$ cat src/rtl/dvi_timing_gen.sv
// Free-running DVI raster timing generator: counters, syncs, data-enable and
// frame bookkeeping, all registered so every output shares one-cycle latency.
module dvi_timing_gen #(
    parameter int   H_ACTIVE  = 640,
    parameter int   H_FP      = 16,
    parameter int   H_SYNC    = 96,
    parameter int   H_BP      = 48,
    parameter int   V_ACTIVE  = 480,
    parameter int   V_FP      = 10,
    parameter int   V_SYNC    = 2,
    parameter int   V_BP      = 33,
    parameter logic HSYNC_POL = 1'b0,
    parameter logic VSYNC_POL = 1'b0
) (
    input  logic       clk,
    input  logic       rst_n,
    output logic [9:0] x,
    output logic [9:0] y,
    output logic       hsync,
    output logic       vsync,
    output logic       de,
    output logic [1:0] ctrl,
    output logic       line_start,
    output logic       frame_start,
    output logic [7:0] frame_count
);

    localparam int H_TOTAL = H_ACTIVE + H_FP + H_SYNC + H_BP;
    localparam int V_TOTAL = V_ACTIVE + V_FP + V_SYNC + V_BP;

    if (H_TOTAL > 1024 || V_TOTAL > 1024) begin : g_bad_totals
        $error("dvi_timing_gen: H_TOTAL and V_TOTAL must not exceed 1024");
    end

    localparam logic [9:0]  H_LAST   = 10'(H_TOTAL - 1);
    localparam logic [9:0]  V_LAST   = 10'(V_TOTAL - 1);
    // 11-bit bounds so a sync window ending exactly at 1024 still compares correctly
    localparam logic [10:0] H_ACT_W  = 11'(H_ACTIVE);
    localparam logic [10:0] V_ACT_W  = 11'(V_ACTIVE);
    localparam logic [10:0] HS_START = 11'(H_ACTIVE + H_FP);
    localparam logic [10:0] HS_END   = 11'(H_ACTIVE + H_FP + H_SYNC);
    localparam logic [10:0] VS_START = 11'(V_ACTIVE + V_FP);
    localparam logic [10:0] VS_END   = 11'(V_ACTIVE + V_FP + V_SYNC);

    logic [9:0] r_h_cnt;
    logic [9:0] r_v_cnt;
    logic [9:0] r_x;
    logic [9:0] r_y;
    logic       r_hsync;
    logic       r_vsync;
    logic       r_de;
    logic [1:0] r_ctrl;
    logic       r_line_start;
    logic       r_frame_start;
    logic [7:0] r_frame_count;

    logic       w_h_last;
    logic       w_v_last;
    logic       w_hs_on;
    logic       w_vs_on;
    logic       w_active;
    logic       w_hsync;
    logic       w_vsync;

    always_comb begin
        w_h_last = (r_h_cnt == H_LAST);
        w_v_last = (r_v_cnt == V_LAST);
        w_hs_on  = ({1'b0, r_h_cnt} >= HS_START) && ({1'b0, r_h_cnt} < HS_END);
        w_vs_on  = ({1'b0, r_v_cnt} >= VS_START) && ({1'b0, r_v_cnt} < VS_END);
        w_active = ({1'b0, r_h_cnt} < H_ACT_W) && ({1'b0, r_v_cnt} < V_ACT_W);
        w_hsync  = w_hs_on ? HSYNC_POL : ~HSYNC_POL;
        w_vsync  = w_vs_on ? VSYNC_POL : ~VSYNC_POL;
    end

    always_ff @(posedge clk) begin
        if (!rst_n) begin
            r_h_cnt       <= '0;
            r_v_cnt       <= '0;
            r_x           <= '0;
            r_y           <= '0;
            r_hsync       <= ~HSYNC_POL;
            r_vsync       <= ~VSYNC_POL;
            r_de          <= 1'b0;
            r_ctrl        <= {~VSYNC_POL, ~HSYNC_POL};
            r_line_start  <= 1'b0;
            r_frame_start <= 1'b0;
            r_frame_count <= '0;
        end else begin
            r_h_cnt <= w_h_last ? '0 : r_h_cnt + 10'd1;
            if (w_h_last) begin
                r_v_cnt <= w_v_last ? '0 : r_v_cnt + 10'd1;
            end
            r_x           <= r_h_cnt;
            r_y           <= r_v_cnt;
            r_hsync       <= w_hsync;
            r_vsync       <= w_vsync;
            r_de          <= w_active;
            r_ctrl        <= {w_vsync, w_hsync};
            r_line_start  <= (r_h_cnt == '0);
            r_frame_start <= (r_h_cnt == '0) && (r_v_cnt == '0);
            if (w_h_last && w_v_last) begin
                r_frame_count <= r_frame_count + 8'd1;
            end
        end
    end

    assign x           = r_x;
    assign y           = r_y;
    assign hsync       = r_hsync;
    assign vsync       = r_vsync;
    assign de          = r_de;
    assign ctrl        = r_ctrl;
    assign line_start  = r_line_start;
    assign frame_start = r_frame_start;
    assign frame_count = r_frame_count;

endmodule

$ cat config.mk
export PLATFORM = ihp-sg13g2
export DESIGN_NAME = dvi_timing_gen
export DESIGN_NICKNAME = d
export VERILOG_FILES = /design/src/rtl/dvi_timing_gen.sv
export SDC_FILE = /design/constraint.sdc
export NUM_CORES = 1
export LEC_CHECK = 0
export ABC_AREA = 1
export BUFFER_PORTS_ARGS = -buffer_cell sg13g2_buf_2
export CAP_MARGIN = 20
export CORE_MARGIN = 22
export CORE_UTILIZATION = 45
export DETAILED_ROUTE_END_ITERATION = 16
export GPL_TIMING_DRIVEN = 0
export HOLD_SLACK_MARGIN = 0.08
export MAX_ROUTING_LAYER = Metal4
export PLACE_DENSITY = 0.68
export SLEW_MARGIN = 20
export SYNTH_ARGS = -nofsm -noshare
export SYNTH_HDL_FRONTEND = slang
export SYNTH_SLANG_ARGS = --single-unit
$ cat constraint.sdc
create_clock -name clk -period 1.45 [get_ports clk]
set_clock_uncertainty 0.2 [all_clocks]
set_input_delay 0.0725 -clock clk [delete_from_list [all_inputs] [get_ports clk]]
set_output_delay 0.0725 -clock clk [all_outputs]
set_load 0.005 [all_outputs]
$ cat ihp-sg13g2_excerpts/config.mk
# Some lines of ihp-sg13g2/config.mk
# The design's config.mk overrides what is set with ?=.
export DONT_USE_CELLS += \
sg13g2_lgcp_1 \
sg13g2_sighold \
sg13g2_slgcp_1 \
sg13g2_dfrbp_2
export CORE_MARGIN ?= 17.5
export PLACE_DENSITY ?= 0.65
export MIN_ROUTING_LAYER    ?= Metal2
export MAX_ROUTING_LAYER    ?= Metal5
$ cat ihp-sg13g2_excerpts/tech.lef
# Some lines of ihp-sg13g2/lef/sg13g2_tech.lef
LAYER Metal1
  TYPE ROUTING ;
  DIRECTION HORIZONTAL ;
  PITCH 0.42 ;
  WIDTH 0.16 ;
END Metal1
LAYER Metal2
  TYPE ROUTING ;
  DIRECTION VERTICAL ;
  PITCH 0.48 ;
  WIDTH 0.20 ;
END Metal2
LAYER Metal3
  TYPE ROUTING ;
  DIRECTION HORIZONTAL ;
  PITCH 0.42 ;
  WIDTH 0.20 ;
END Metal3
LAYER Metal4
  TYPE ROUTING ;
  DIRECTION VERTICAL ;
  PITCH 0.48 ;
  WIDTH 0.20 ;
END Metal4
LAYER Metal5
  TYPE ROUTING ;
  DIRECTION HORIZONTAL ;
  PITCH 0.42 ;
  WIDTH 0.20 ;
END Metal5
# Some lines of ihp-sg13g2/lef/sg13g2_stdcell.lef
SITE CoreSite
  CLASS CORE ;
  SIZE 0.48 BY 3.78 ;
END CoreSite
$ cat ihp-sg13g2_excerpts/setRC.tcl
# Some lines of ihp-sg13g2/setRC.tcl
# kohm/um and pF/um, for estimates until the routed wires are extracted.
set_layer_rc -layer Metal2 -resistance 2.53519E-03 -capacitance 1.69121E-04
set_layer_rc -layer Metal3 -resistance 1.54329E-03 -capacitance 1.82832E-04
set_layer_rc -layer Metal4 -resistance 6.31424E-04 -capacitance 1.66454E-04
set_layer_rc -layer Metal5 -resistance 6.84051E-04 -capacitance 8.57431E-05
set_wire_rc -signal -resistance 2.07259E-03 -capacitance 1.73072E-04
set_wire_rc -clock -resistance 2.48603E-03 -capacitance 1.44812E-04
$ cat ihp-sg13g2_excerpts/cells.lib
/* Parts of the Liberty data used for synthesis and timing (excerpt, values as in the source).
   Cells: for some kinds of gate, the type with the most total area after synthesis of run 1. It
   also covers part of the worst setup path after synthesis of run 1. Delay tables are given for
   some arcs of that path. Further tables are examples, with their first few index points only.
   Other cells, attributes and tables are omitted. */
/* ihp-sg13g2/lib/sg13g2_stdcell_typ_1p20V_25C.lib */
library (sg13g2_stdcell_typ_1p20V_25C) {
  delay_model : table_lookup;
  capacitive_load_unit (1,pf);
  leakage_power_unit : "1pW";
  time_unit : "1ns";
  voltage_unit : "1V";
  nom_temperature : 25;
  nom_voltage : 1.2;
  operating_conditions (sg13g2_stdcell_typ_1p20V_25C) {
    process : 1;
    temperature : 25;
    voltage : 1.2;
  }
  power_lut_template (POWER_7x7ds1) {
    variable_1 : input_transition_time;
    variable_2 : total_output_net_capacitance;
  }
  lu_table_template (TIMING_DELAY_7x7ds1) {
    variable_1 : input_net_transition;
    variable_2 : total_output_net_capacitance;
  }
  power_lut_template (passive_POWER_7x1ds1) {
    variable_1 : input_transition_time;
  }
  cell (sg13g2_and2_1) {
    area : 9.072;
    pin (X) {
      direction : "output";
      function : "(A*B)";
      max_capacitance : 0.3;
      timing () {
        related_pin : "A";
        timing_sense : positive_unate;
        timing_type : combinational;
        cell_rise (TIMING_DELAY_7x7ds1) {
          index_1 ("0.0186, 0.0966, 0.174, 0.3294, 0.6408, 1.263, 2.5074");
          index_2 ("0.001, 0.0234, 0.039, 0.0648, 0.108, 0.18, 0.3");
          values ( \
            "0.0662975, 0.135082, 0.178785, 0.250414, 0.370133, 0.569514, 0.901405", \
            "0.0984872, 0.168245, 0.211872, 0.283658, 0.403311, 0.603293, 0.934841", \
            "0.119611, 0.190195, 0.234048, 0.305842, 0.425474, 0.624939, 0.957404", \
            "0.149466, 0.222967, 0.266575, 0.337999, 0.457728, 0.657588, 0.989787", \
            "0.189275, 0.270038, 0.31354, 0.384691, 0.503639, 0.703789, 1.03538", \
            "0.24278, 0.336912, 0.380839, 0.4522, 0.570777, 0.769751, 1.10164", \
            "0.314294, 0.430414, 0.478318, 0.550556, 0.670703, 0.870141, 1.2022" \
          );
        }
      }
    }
    pin (A) {
      direction : "input";
      capacitance : 0.00254256;
    }
    pin (B) {
      direction : "input";
      capacitance : 0.00253612;
    }
  }
  cell (sg13g2_dfrbpq_1) {
    area : 48.9888;
    cell_leakage_power : 510.516;
    pin (Q) {
      direction : "output";
      function : "IQ";
      max_capacitance : 0.3;
    }
    pin (CLK) {
      direction : "input";
      capacitance : 0.00276968;
      internal_power () {
        rise_power (passive_POWER_7x1ds1) {
          index_1 ("0.0186, 0.0966");
          values ( \
            "0.0110468, 0.0106605" \
          );
        }
      }
    }
    pin (D) {
      direction : "input";
      capacitance : 0.00141962;
    }
    pin (RESET_B) {
      direction : "input";
      capacitance : 0.00508666;
    }
    ff (IQ,IQN) {
      clear : "RESET_B'";
      clocked_on : "CLK";
      next_state : "D";
    }
  }
  cell (sg13g2_inv_1) {
    area : 5.4432;
    cell_leakage_power : 63.0032;
    pin (Y) {
      direction : "output";
      function : "!(A)";
      max_capacitance : 0.3;
    }
    pin (A) {
      direction : "input";
      capacitance : 0.00286745;
    }
  }
  cell (sg13g2_nand2_1) {
    area : 7.2576;
    cell_leakage_power : 81.2456;
    pin (Y) {
      direction : "output";
      function : "!(A*B)";
      max_capacitance : 0.3;
      internal_power () {
        related_pin : "B";
        rise_power (POWER_7x7ds1) {
          index_1 ("0.0186, 0.0966");
          index_2 ("0.001, 0.0234, 0.039");
          values ( \
            "0.00191815, 0.00206323, 0.00203896", \
            "0.00176814, 0.00192937, 0.00193448" \
          );
        }
      }
    }
    pin (A) {
      direction : "input";
      capacitance : 0.00288593;
    }
    pin (B) {
      direction : "input";
      capacitance : 0.00297812;
    }
  }
  cell (sg13g2_nand2_2) {
    area : 10.8864;
    pin (Y) {
      direction : "output";
      function : "!(A*B)";
      max_capacitance : 0.6;
      timing () {
        related_pin : "A";
        timing_sense : negative_unate;
        timing_type : combinational;
        cell_fall (TIMING_DELAY_7x7ds1) {
          index_1 ("0.0186, 0.0966, 0.174, 0.3294, 0.6408, 1.263, 2.5074");
          index_2 ("0.001, 0.0468, 0.078, 0.1296, 0.216, 0.36, 0.6");
          values ( \
            "0.027759, 0.128487, 0.194985, 0.3049, 0.488909, 0.795165, 1.30555", \
            "0.0486642, 0.169885, 0.237191, 0.347275, 0.531201, 0.837848, 1.34838", \
            "0.0604594, 0.205843, 0.277278, 0.388975, 0.572965, 0.879277, 1.39052", \
            "0.0763355, 0.262417, 0.345925, 0.467489, 0.655471, 0.962134, 1.4726", \
            "0.099341, 0.346731, 0.452737, 0.598365, 0.809961, 1.12933, 1.64114", \
            "0.131764, 0.467953, 0.607116, 0.796369, 1.05556, 1.42464, 1.97195", \
            "0.178595, 0.631576, 0.82412, 1.07624, 1.41814, 1.88283, 2.53313" \
          );
        }
      }
    }
    pin (A) {
      direction : "input";
      capacitance : 0.00559162;
    }
    pin (B) {
      direction : "input";
      capacitance : 0.00571313;
    }
  }
  cell (sg13g2_nor2_2) {
    area : 10.8864;
    pin (Y) {
      direction : "output";
      function : "!(A+B)";
      max_capacitance : 0.3;
      timing () {
        related_pin : "B";
        timing_sense : negative_unate;
        timing_type : combinational;
        cell_rise (TIMING_DELAY_7x7ds1) {
          index_1 ("0.0186, 0.0966, 0.174, 0.3294, 0.6408, 1.263, 2.5074");
          index_2 ("0.001, 0.0234, 0.039, 0.0648, 0.108, 0.18, 0.3");
          values ( \
            "0.0310609, 0.0993172, 0.144975, 0.219761, 0.344584, 0.552478, 0.899323", \
            "0.0515849, 0.133242, 0.179925, 0.255235, 0.380412, 0.588677, 0.935714", \
            "0.062146, 0.161613, 0.212425, 0.289809, 0.415365, 0.623506, 0.970105", \
            "0.0767924, 0.204997, 0.266687, 0.354271, 0.486423, 0.696637, 1.04305", \
            "0.0960221, 0.26652, 0.346924, 0.456857, 0.612191, 0.839146, 1.19266", \
            "0.121341, 0.34647, 0.454533, 0.599503, 0.797765, 1.07213, 1.46405", \
            "0.153764, 0.45101, 0.594452, 0.790402, 1.05603, 1.41106, 1.90204" \
          );
        }
      }
    }
    pin (A) {
      direction : "input";
      capacitance : 0.00580332;
    }
    pin (B) {
      direction : "input";
      capacitance : 0.00560432;
    }
  }
  cell (sg13g2_nor3_1) {
    area : 9.072;
    cell_leakage_power : 95.0841;
    pin (Y) {
      direction : "output";
      function : "!(A+B+C)";
      max_capacitance : 0.3;
    }
    pin (A) {
      direction : "input";
      capacitance : 0.00301098;
    }
    pin (B) {
      direction : "input";
      capacitance : 0.00302226;
    }
    pin (C) {
      direction : "input";
      capacitance : 0.00289876;
    }
  }
}
Use of the excerpt's cells after synthesis of run 1 --
Instances and area:
- dfrbpq_1 | number 53, area 2596.4 um2
- nand2_1 | number 49, area 355.6 um2
- inv_1 | number 44, area 239.5 um2
- nor3_1 | number 23, area 208.7 um2
- nand2_2 | number 3, area 32.7 um2
- nor2_2 | number 2, area 21.8 um2
- and2_1 | number 1, area 9.1 um2
- types not in the excerpt (15) | number 84, area 758.4 um2
- total | number 259, area 4222.1 um2

Worst setup path after synthesis of run 1, arc by arc --
OpenSTA, ideal clock, no wires.
Launch: path type register to register, launch clock arrival 0.0000 ns
Arcs:
- dfrbpq_1 | arc CLK to Q, edges rise to rise, input slew 0.0000 ns, fanout 5, load capacitance 0.0148 pF, cell delay 0.1874 ns
- nand3_1 | arc A to Y, edges rise to fall, input slew 0.0701 ns, fanout 3, load capacitance 0.0111 pF, cell delay 0.1254 ns
- nor3_2 | arc C to Y, edges fall to rise, input slew 0.1195 ns, fanout 4, load capacitance 0.0168 pF, cell delay 0.1490 ns
- nand2_2 | arc A to Y, edges rise to fall, input slew 0.1510 ns, fanout 9, load capacitance 0.0334 pF, cell delay 0.1547 ns
- nor2_2 | arc B to Y, edges fall to rise, input slew 0.1269 ns, fanout 7, load capacitance 0.0230 pF, cell delay 0.1430 ns
- and2_1 | arc A to X, edges rise to rise, input slew 0.1254 ns, fanout 2, load capacitance 0.0060 pF, cell delay 0.1219 ns
- nor2_1 | arc B to Y, edges rise to fall, input slew 0.0412 ns, fanout 1, load capacitance 0.0055 pF, cell delay 0.0400 ns
- nor2b_2 | arc A to Y, edges fall to rise, input slew 0.0356 ns, fanout 1, load capacitance 0.0014 pF, cell delay 0.0365 ns
At the end point: arrival 0.9578 ns, data required time 1.1319 ns, slack 0.1741 ns

==> results summary, run 1 <==
After the flow finishes, the layout carries non-filler instances totaling 386. The initial utilization of the core area, before any placement, comes to 46.3%. The transition time at the pin with the least slew margin is 330 ps. The critical path in this run is classified as flop to flop.

Buffers inserted during clock tree synthesis total 9. The total count of hold-check failures in the final report came out at 0. The number of well taps came out at 0. The count of unresolved DRC violations after routing came out at 0. Counting tap cells, the placed design contains a total of 352 instances.

VDD sags by at most 7.22 mV. The commonest cells after synthesis are 53 x sg13g2_dfrbpq_1, 49 x sg13g2_nand2_1, 44 x sg13g2_inv_1. For this run, the share of the core covered by cells in the final layout is 58.5%. Wire segments on Metal4 add up to 189 um in the final route. The data required time at the worst endpoint is 1350 ps. Setup repair after global routing could not meet its margin everywhere.

The core region is 0.00912 sq mm. The worst-case headroom to the max-slew limit came out at 86.8%. Timing analysis after detailed placement gives a worst setup slack of -122 ps. The clock tree buffer depth is 2. The number of antenna violations at the first check in global routing was 0. The fmax came out at 715 MHz. The register bit count reported by yosys came out at 53. The type of origin of the critical path is a flop. By instance count, the leading cell after synthesis is sg13g2_dfrbpq_1. The residual antenna-violating net count after detailed routing came out at 0. The signal arrival time at the worst endpoint is 1300 ps. The area growth from synthesis to layout is 26.3%. The top metal layer carrying routed signals is Metal4.

During I/O placement, the number of pins put on the boundary was 37. Counting the fill cells in the layout gives 501. The detailed-route wire length came out at 7100 um. The clock period could shrink to 1400 ps. The maximum fanout along the worst path came out at 4. The overflow left after global routing came out at 0.

The most frequent cell on the critical path is sg13g2_buf_1. The total number of vias is 1,895. After the first detailed-routing iteration, the DRC count stood at 176. Summed over all instances, the cell type with the most area after synthesis is sg13g2_dfrbpq_1. The wire length on Metal2 came out at 3880 um.

The synthesis warning total is 1. For the worst-skew pair, the clock arrives at the later sink with an insertion delay of 230 ps. The ratio of final minimum period to clock period is 96.5%. The number of setup violations in the final report is 0. The mean area per synthesized cell came out at 16.3 sq um. Among all stages on the critical path, the largest delay is contributed by sg13g2_dfrbpq_2. The die covers 0.0198 sq mm.

The share of Yosys cell area claimed by the top area cell type is 61.5%. Clock tree synthesis selected as its root buffer the cell sg13g2_buf_4. For this run, the leading register cell type out of synthesis is sg13g2_dfrbpq_1. The number of max-fanout violations in the final report came out at 0. The setup slack of the critical path after layout is 51.0 ps. The number of detailed-routing iterations run before antenna repair came out at 4.

The max-slew violation count was 0. The maximum single-stage delay on the critical path is 210 ps. The largest net degree at the start of global routing came out at 9. The post-route netlist has 16.8% of its cells at a drive strength greater than 1.

The routed length on Metal3 came out at 3030 um. The via count of the first global-routing pass is 1,831. For this run, the total global-route usage over all layers was measured as 7.08%. The clock tree from TritonCTS is built. In the routed layout, each cell is associated on average with a via count of 4.91. The count of cell types in the netlist is 22. The clock sink count came out at 53.

Sorting the synthesized cells by area gives the leading types as sg13g2_dfrbpq_1 61%, sg13g2_nand2_1 8.4%, sg13g2_inv_1 5.7%. The capturing element type of the critical path is a flop. The count of standard-cell rows is 25. Synthesis produced 259 cells. Dividing the detail-routed wire length by the instance count gives 18.4 um. The post-DP HPWL came out at 5270 um. Measured along the y axis, the die boundary spans 141 um. The number of inserted diodes came out at 0. The sequential area share after synthesis is 61.5%. The die outline width is 141 um. The cell area power density came out at 484 mW/mm^2.

The post-CTS clock slew at the launch and capture registers of the worst setup and hold paths came out at 50 ps. The wire length of the first global-routing pass came out at 11,200 um. The number of nets in the final layout came out at 387. At the end of routability-driven placement, the weighted congestion stood at 0.594. The synthesized cell area is 0.00422 sq mm. The number of buffers inserted by port buffering came out at 36. The critical path goes through nand3_1 > buf_1 > buf_1 > buf_1 > buf_1 > buf_1 > buf_1 > buf_1 > buf_1 > buf_1 > inv_1 > nor2_1 > nor3_1. The leakage power came out at 257 nW. The H-tree depth came out at 3. The number of violations of the max-capacitance limit is 0. The flow ran to the end, and the final reports show no timing, DRC or antenna violations. The worst min-delay path class is flop to flop.
[sequential cells by signal, summed over array words and instances (netlist names)]
register / flops
y: 10
r_h_cnt: 10
de: 1
ctrl: 1
x: 10
r_v_cnt: 10
vsync: 1
frame_count: 8
frame_start: 1
line_start: 1
[critical path, delay by kind of cell, from the launching register on]
kind | cells | cell delay [ps]
AND/OR/NAND/NOR | 3 | 210
buffers and inverters | 10 | 640
flip-flops | 1 | 210
[final cells by class]
class | count | area, sq um | area share (%)
sequential | 53 | 2600 | 48.8
multi-input combinational | 156 | 1370 | 25.7
timing repair buffer | 63 | 553 | 10.4
tie | 53 | 385 | 7.21
inverter | 44 | 240 | 4.49
clock buffer | 9 | 131 | 2.45
buffer | 5 | 36.3 | 0.681
clock inverter | 3 | 16.3 | 0.306
[cell usage in the layout (no fill, tap or decap)]
cell / instances
sg13g2_dfrbpq_1: 49
sg13g2_nor2_2: 3
sg13g2_buf_1: 26
sg13g2_tiehi: 53
sg13g2_dfrbpq_2: 4
sg13g2_buf_4: 10
sg13g2_nor2_1: 27
sg13g2_buf_2: 39
sg13g2_nand2_2: 3
sg13g2_nand4_1: 2
sg13g2_nand3b_1: 1
sg13g2_nand2_1: 49
sg13g2_and3_1: 2
sg13g2_xnor2_1: 5
sg13g2_nor2b_1: 8
sg13g2_a21oi_1: 12
sg13g2_nor4_1: 1
sg13g2_nor2b_2: 2
sg13g2_nor3_2: 4
sg13g2_dlygate4sd3_1: 2
sg13g2_inv_1: 47
sg13g2_nor3_1: 20
sg13g2_nand2b_1: 3
sg13g2_and2_1: 1
sg13g2_o21ai_1: 2
sg13g2_nand3_1: 11
[path summary, 6_finish.rpt]
check / end / cells after the start / slack, ps / startpoint
worst min register to register: x[3] / 2 / 80 / r_h_cnt[3]
worst max register to register: r_h_cnt[3] / 13 / 50 / r_h_cnt[1]
worst min-delay path: x[3] / 2 / 80 / r_h_cnt[3]
worst max-delay path: r_h_cnt[3] / 13 / 50 / r_h_cnt[1]
[report_power, final]
part / switching (W) / internal, W
combinational: 0.0000448 / 0.0000198
sequential: 0.00000498 / 0.00198
clock: 0.000295 / 0.000235
total: 0.000345 / 0.00223
[timing repair]
| item | in CTS | in global routing |
|---|---|---|
| gates resized for setup | 3 | 8 |
| setup buffers | 13 | 7 |
| pin swaps | 3 | 5 |
| hold endpoints to repair | 26 | 0 |
| hold buffers | 2 | 0 |
| setup endpoints to repair | 17 | 18 |
[kinds of logic (layout without fill, tap and decap cells)]
kind of cell / Yosys count / count (layout) / synth area share [%]
buffers and inverters: 49 / 124 / 6.53
AOI/OAI and AO/OA: 14 / 14 / 3.01
and+or+nand+nor: 137 / 137 / 27.1
other: 1 / 53 / 0.172
xor gates and xnor gates: 5 / 5 / 1.72
DFF: 53 / 53 / 61.5
[per-layer routing]
metal	vias up	GRT usage, %
Metal1	1046	-
Metal2	809	13.6
Metal3	40	7.44
Metal4	0	0.119
Metal5	-	-
[stage by stage]
stage | power [W] | cell area, sq um | setup TNS, ps | hold WS (ps)
2_1_floorplan | 0.00205 | 4600 | 0 | -20.6
3_3_place_gp | 0.00206 | 4930 | -99.9 | 61.9
3_5_place_dp | 0.00207 | 4960 | -802 | 61.6
4_1_cts | 0.00260 | 5250 | 0 | 88.8
5_1_grt | 0.00267 | 5330 | -177 | 109
6_report | 0.00258 | 5330 | 0 | 83.3
Note: power is estimated with default switching activity, not from simulation.
==> inputs of run 2 (changes only) <==
CTS_BUF_LIST = sg13g2_buf_8   (was unset)
PLACE_DENSITY = 0.79   (was 0.68)
==> results summary, run 2 (same netlist as run 1, synthesis figures left out) <==
The flow ran to the end, and the final reports show no timing, DRC or antenna violations. The count of standard-cell rows came out at 25 (unchanged). The data required time at the worst endpoint came out at 1290 ps (-60 ps). The switching share of power is 13.2% (-0.15 points). The number of nets in the final layout is 376 (-2.8%). TritonCTS built the clock tree. The clock sink count is 53 (unchanged). The total instance count after detailed placement is 352 (unchanged). The top cell types in the final layout, fill and taps aside, are 53 x sg13g2_tiehi, 50 x sg13g2_dfrbpq_1, 49 x sg13g2_nand2_1, 47 x sg13g2_inv_1, 38 x sg13g2_buf_2. The average vias per placed instance came out at 4.71 (-4.0%). The worst register-to-register path begins at r_h_cnt[0]. The signal arrival time at the worst endpoint is 1220 ps (-80 ps). The buffers plus inverters on the worst setup path is 1 (-9).

The sequential cell fraction of total power came out at 70.0% (-6.9 points). The worst reg2reg path depth came out at 7 (-6). The count of non-filler cells in the finished layout came out at 375 (-2.8%). The type of origin of the critical path is a flop.

The endpoint identified for the worst register-to-register timing path is r_h_cnt[9]. The startpoint identified for the worst hold timing path is r_v_cnt[8]. The fmax was 726 MHz (+1.6%). The cell-internal power is 0.00247 W (+11%). The commonest non-fill, non-tap cell in the layout is sg13g2_tiehi.

The clock tree buffer depth came out at 2 (unchanged). The tree is rooted in a sg13g2_buf_8. The tightest min-delay check is of the flop to flop type. The number of buffers added by the clock tree synthesis step came out at 9 (unchanged). The number of filler instances in the final layout came out at 518 (+3.4%). The post-DP HPWL came out at 5190 um (-1.5%). The cell area power density came out at 535 mW/mm^2 (+11%).

The transition time at the pin with the least slew margin was 329 ps (-1.07 ps). The minimum period implied by the final worst setup slack came to 1380 ps (-22.4 ps). The routed wire length per instance was 17.6 um (-4.4%). The die height came out at 141 um (unchanged).

The worst-case headroom to the max-slew limit is 86.9% (about the same). The number of inserted diodes came out at 0 (unchanged). The leakage power is 256 nW (-0.47%). The H-tree depth came out at 3 (unchanged). The total count of hold-check failures in the final report was 0 (unchanged). The maximum single-stage delay on the critical path came to 210 ps (about the same).

The post-CTS clock slew at the launch and capture registers of the worst setup and hold paths was 30 ps (-20 ps). The type of the setup path with the least slack is flop to flop. The number of antenna violations at the first check in global routing is 0 (unchanged).

The number of violations of the max-capacitance limit came out at 0 (unchanged). The highest ir drop seen on vdd came out at 4.62 mV (-36%). The total chip power came out at 0.00285 W (+10%). The worst setup slack for register-to-register paths came out at 70 ps (+20 ps).

The clock latency of the later-clocked register in the worst-skew pair is 170 ps (-60 ps). The maximum fanout along the worst path is 5 (+1). The combinational fraction of design power is 2.1% (-0.4 points). The worst hold slack after final layout is 76.5 ps (-6.89 ps). The residual antenna-violating net count after detailed routing came out at 0 (unchanged). The largest net degree at the start of global routing is 9 (unchanged). The number of DRC markers in iteration 0 is 93 (-47%). The number of buffers inserted by port buffering is 36 (unchanged). The die outline width is 141 um (unchanged). The ratio of final minimum period to clock period came out at 94.9% (-1.5 points).

The final estimated routing congestion in global placement came to 0.595 (about the same). The number of detailed-routing iterations run before antenna repair is 4 (unchanged). The standard cell core area came out at 0.00912 sq mm (unchanged). The number of setup violations in the final report was 0 (unchanged). The terminating pin of the worst hold path is y[8]. The die outline area is 0.0198 sq mm (unchanged). The overflow left after global routing came out at 0 (unchanged). The number of well taps came to 0 (unchanged). The switching power came out at 0.000377 W (+9.1%). The share of cells above drive strength 1 came out at 16.8% (-0.039 points).

The capturing element type of the critical path is a flop. The number of max-fanout violations in the final report came out at 0 (unchanged). The relative contribution of the clock network to total power came out at 27.9% (+7.3 points). The detailed-route wire length came out at 6590 um (-7.2%).

The number of primary I/O pins is 37 (unchanged). The overall routing resource usage was 6.56% (-0.52 points). The area growth from synthesis to layout is 26.0%. The count of cells along the worst hold path was 2 (unchanged). The count of unresolved DRC violations after routing came to 0 (unchanged). The wire length of the first global-routing pass was 10,400 um (-7.1%). Setup repair after global routing could not meet its margin everywhere. The slowest stage of the critical path is the sg13g2_dfrbpq_2 cell. The gate family responsible for the most delay along the worst path is simple AND/OR/NAND/NOR gates.

The max-slew violation count came to 0 (unchanged). The total number of vias came out at 1,768 (-6.7%). The initial standard-cell utilization of the core came out at 46.3% (unchanged). Traced cell by cell, the critical path runs through nand3_1 > nor2_2 > buf_1 > nand2_1 > nor2_1 > a21oi_1 > nor3_1.

The via count of the first global-routing pass is 1,718 (-6.2%).
## run 2: cell count changes in the layout (fill, tap and decap cells not counted)
cell / delta
sg13g2_buf_1: -9
sg13g2_buf_2: -1
sg13g2_buf_4: -9
sg13g2_buf_8: +9
sg13g2_dfrbpq_1: +1
sg13g2_dfrbpq_2: -1
sg13g2_dlygate4sd3_1: -1
## run 2: timing repair
action,4_1_cts,5_1_grt
pin swaps,3,7
hold buffers,1,0
endpoints found under the hold margin,10,0
resized for setup,3,8
setup endpoints to repair,13,29
setup buffers,2,8
## run 2: tightest hold or removal path, cell delays in order (launching register included)
cell	delay, ps
sg13g2_dfrbpq_1	180
sg13g2_nand2_1	40
sg13g2_inv_1	30
## run 2: per-stage QoR
stage / worst slack, ps / TNS, ps / cell area (sq um) / util [%]
2_1_floorplan: 174 / 0 / 4600 / -
3_3_place_gp: -22.2 / -26.8 / 4930 / 54.0
3_5_place_dp: -99.4 / -551 / 4960 / 54.4
4_1_cts: 12.0 / 0 / 5230 / 57.4
5_1_grt: -52.1 / -214 / 5320 / 58.4
6_report: 73.4 / 0 / 5320 / 58.4
## run 2: power by group through the flow
stage	Clock (W)	Sequential, W	Combinational [W]
after global routing	0.000874	0.00199	0.0000703
final	0.000793	0.00199	0.0000599
after global placement	0	0.00201	0.0000531
after CTS	0.000822	0.00199	0.0000583
after floorplan	0	0.00201	0.0000353
after detailed placement	0	0.00201	0.0000564
## run 2: how the worst max path moves through the flow
stage	end	from	slack [ps]	cells after the start
detailed placement	r_v_cnt[6]	r_h_cnt[0]	-100	8
global route	frame_count[7]	r_h_cnt[0]	-50	8
global placement	r_v_cnt[6]	r_h_cnt[2]	-20	7
floorplan	r_v_cnt[6]	r_h_cnt[0]	170	7
CTS	frame_count[1]	rst_n	10	8
finish	r_h_cnt[9]	r_h_cnt[0]	70	7
## run 2: layer usage
layer / wire length, um / GRT usage, % / vias to the layer above
Metal1: - / - / 1024
Metal2: 3730 / 12.4 / 728
Metal3: 2740 / 7.08 / 16
Metal4: 110 / 0 / 0
Metal5: 0 / - / -
## run 2: layout make-up
type / instances / area (sq um) / share of cell area (%)
buffer: 5 / 36.3 / 0.682
clock buffer: 9 / 212 / 3.99
clock inverter: 3 / 16.3 / 0.307
inverter: 44 / 240 / 4.50
multi-input combinational: 156 / 1370 / 25.7
sequential: 53 / 2600 / 48.9
tie: 53 / 385 / 7.23
timing repair buffer: 52 / 463 / 8.69
==> inputs of run 3 (changes only) <==
REMOVE_ABC_BUFFERS = 1   (was unset)
==> results summary, run 3 (same netlist as run 1, synthesis figures left out) <==
The run finished with clean final reports. The wire length of the first global-routing pass was 11,000 um (+5.5%). The standard cell core area is 0.00912 sq mm (unchanged). The minimum period implied by the final worst setup slack was 1370 ps (-11.6 ps). The overall routing resource usage was 6.94% (+0.39 points). The die height was 141 um (unchanged). The transition time at the pin with the least slew margin is 347 ps (+18.3 ps). The number of buffers added by the clock tree synthesis step is 9 (unchanged). The post-CTS clock slew at the launch and capture registers of the worst setup and hold paths came to 30 ps (about the same). The maximum fanout along the worst path came out at 8 (+3).

The number of setup violations in the final report came out at 0 (unchanged). The number of antenna violations at the first check in global routing is 0 (unchanged). STA classifies the critical path startpoint as a flop.

Leaving out fill and tap cells, the most frequent cell in the layout is sg13g2_tiehi. The clock tree from TritonCTS is built. The number of detailed-routing iterations run before antenna repair came to 4 (unchanged). The residual antenna-violating net count after detailed routing came to 0 (unchanged).

The clock root buffer is sg13g2_buf_8. The max-slew violation count came out at 0 (unchanged). The worst-case headroom to the max-slew limit came out at 86.1% (-0.73 points). The setup slack of the critical path after layout is 85.0 ps (+11.6 ps). The die outline area is 0.0198 sq mm (unchanged).

The capturing element type of the critical path is a flop. In this run the worst hold path is classified as flop to flop. The clock tree buffer depth came to 2 (unchanged). The total number of vias was 1,786 (+1.0%). The total instance count after detailed placement is 349 (-0.85%). The average vias per placed instance came out at 4.72 (+0.22%). The number of inserted diodes came out at 0 (unchanged). The data required time at the worst endpoint is 1300 ps (about the same).

The cell area power density came out at 529 mW/mm^2 (-1.1%). The count of non-filler cells in the finished layout is 378 (+0.80%). The count of standard-cell rows came to 25 (unchanged). The worst setup path is of the flop to flop kind. The number of buffers inserted by port buffering is 36 (unchanged).

The final estimated routing congestion in global placement is 0.598 (+0.61%). The number of nets in the final layout was 379 (+0.80%). The signal arrival time at the worst endpoint is 1210 ps (about the same). The number of well taps came out at 0 (unchanged). The routed wire length per instance came out at 18.1 um (+3.0%). The worst slack at placement came out at -89.6 ps (+9.82 ps).

The via count of the first global-routing pass is 1,848 (+7.6%). The leakage power is 256 nW (about the same). The total count of hold-check failures in the final report is 0 (unchanged). The highest ir drop seen on vdd came to 4.29 mV (-7.3%). The post-DP HPWL came out at 5140 um (-0.96%).

The initial standard-cell utilization of the core came to 46.3% (unchanged). The detailed-route wire length came to 6840 um (+3.8%). Leaving out fill and tap cells, the most frequent cells in the layout are 53 x sg13g2_tiehi, 50 x sg13g2_dfrbpq_1, 48 x sg13g2_nand2_1, 47 x sg13g2_inv_1, 36 x sg13g2_buf_2. The overflow left after global routing is 0 (unchanged).

The number of violations of the max-capacitance limit is 0 (unchanged). The die outline width was 141 um (unchanged). From synthesis to final layout, the design area changed by 27.5%. The count of unresolved DRC violations after routing is 0 (unchanged). The ratio of final minimum period to clock period is 94.1% (-0.80 points).

The clock sink count is 53 (unchanged). Setup repair after global routing could not meet its margin everywhere. The clock latency of the later-clocked register in the worst-skew pair came out at 170 ps (about the same). The share of cells above drive strength 1 is 17.2% (+0.40 points). The number of DRC markers in iteration 0 came out at 73 (-22%). The largest net degree at the start of global routing came to 9 (unchanged). The fmax is 733 MHz (+0.85%). The number of max-fanout violations in the final report is 0 (unchanged).

The H-tree depth is 3 (unchanged). The number of primary I/O pins is 37 (unchanged).
## run 3: changes by cell type in the layout (fill, tap and decap cells not counted), sizes merged
| cell | previous run | this run |
|---|---|---|
| dlygate4sd3 | 1 | 2 |
| buf | 65 | 67 |
## run 3: metrics by stage
step	cell area [sq um]	power, W	hold WS [ps]	TNS [ps]	util (%)
finish	5390	0.00285	77.9	0	59.1
global route	5390	0.00293	90.5	-65.2	59.1
CTS	5260	0.00287	82.8	0	57.7
detailed placement	4940	0.00207	62.6	-457	54.2
global placement	4890	0.00206	59.2	-3.66	53.6
floorplan	4560	0.00204	-44.4	0	-
## run 3: final timing paths
path	depth (start not counted)	end	slack, ps	startpoint
min reg2reg	2	x[6]	80	r_h_cnt[6]
max reg2reg	8	frame_count[2]	80	r_h_cnt[0]
min	2	x[6]	80	r_h_cnt[6]
max	8	frame_count[2]	80	r_h_cnt[0]
## run 3: final cells by class
cell class                 count  area (sq um)
tie                           53           385
sequential                    53          2600
inverter                      44           240
fill                         500          3730
timing repair buffer          60           552
clock inverter                 3          16.3
multi-input combinational    156          1380
clock buffer                   9           212
## run 3: worst max-delay path, cell delays in order (launching register included)
cell and delay, ps:
sg13g2_dfrbpq_2 200, sg13g2_nand3_1 160, sg13g2_nor3_2 140, sg13g2_nand2_2 100
sg13g2_buf_8 100, sg13g2_nor2_2 100, sg13g2_buf_8 110, sg13g2_a21oi_1 60
sg13g2_nor2_1 70
## run 3: metal layers
metal   global-route usage, %  wire length, um  vias up
Metal1                      -                -     1032
Metal2                   13.7             3970      734
Metal3                   7.10             2810       20
Metal4                      0               65        0
Metal5                      -                0        -
## run 3: power breakdown
group          switching (W)  internal (W)  total (W)
logic              0.0000421     0.0000177  0.0000598
registers         0.00000476       0.00199    0.00199
clock network       0.000334      0.000463   0.000797
## run 3: what timing repair did
item | 4_1_cts | 5_1_grt
setup buffers | 6 | 9
pin swaps | 4 | 8
gates resized for setup | 3 | 11
hold buffers | 2 | 0
setup endpoints to repair | 13 | 16
endpoints found under the hold margin | 3 | 0
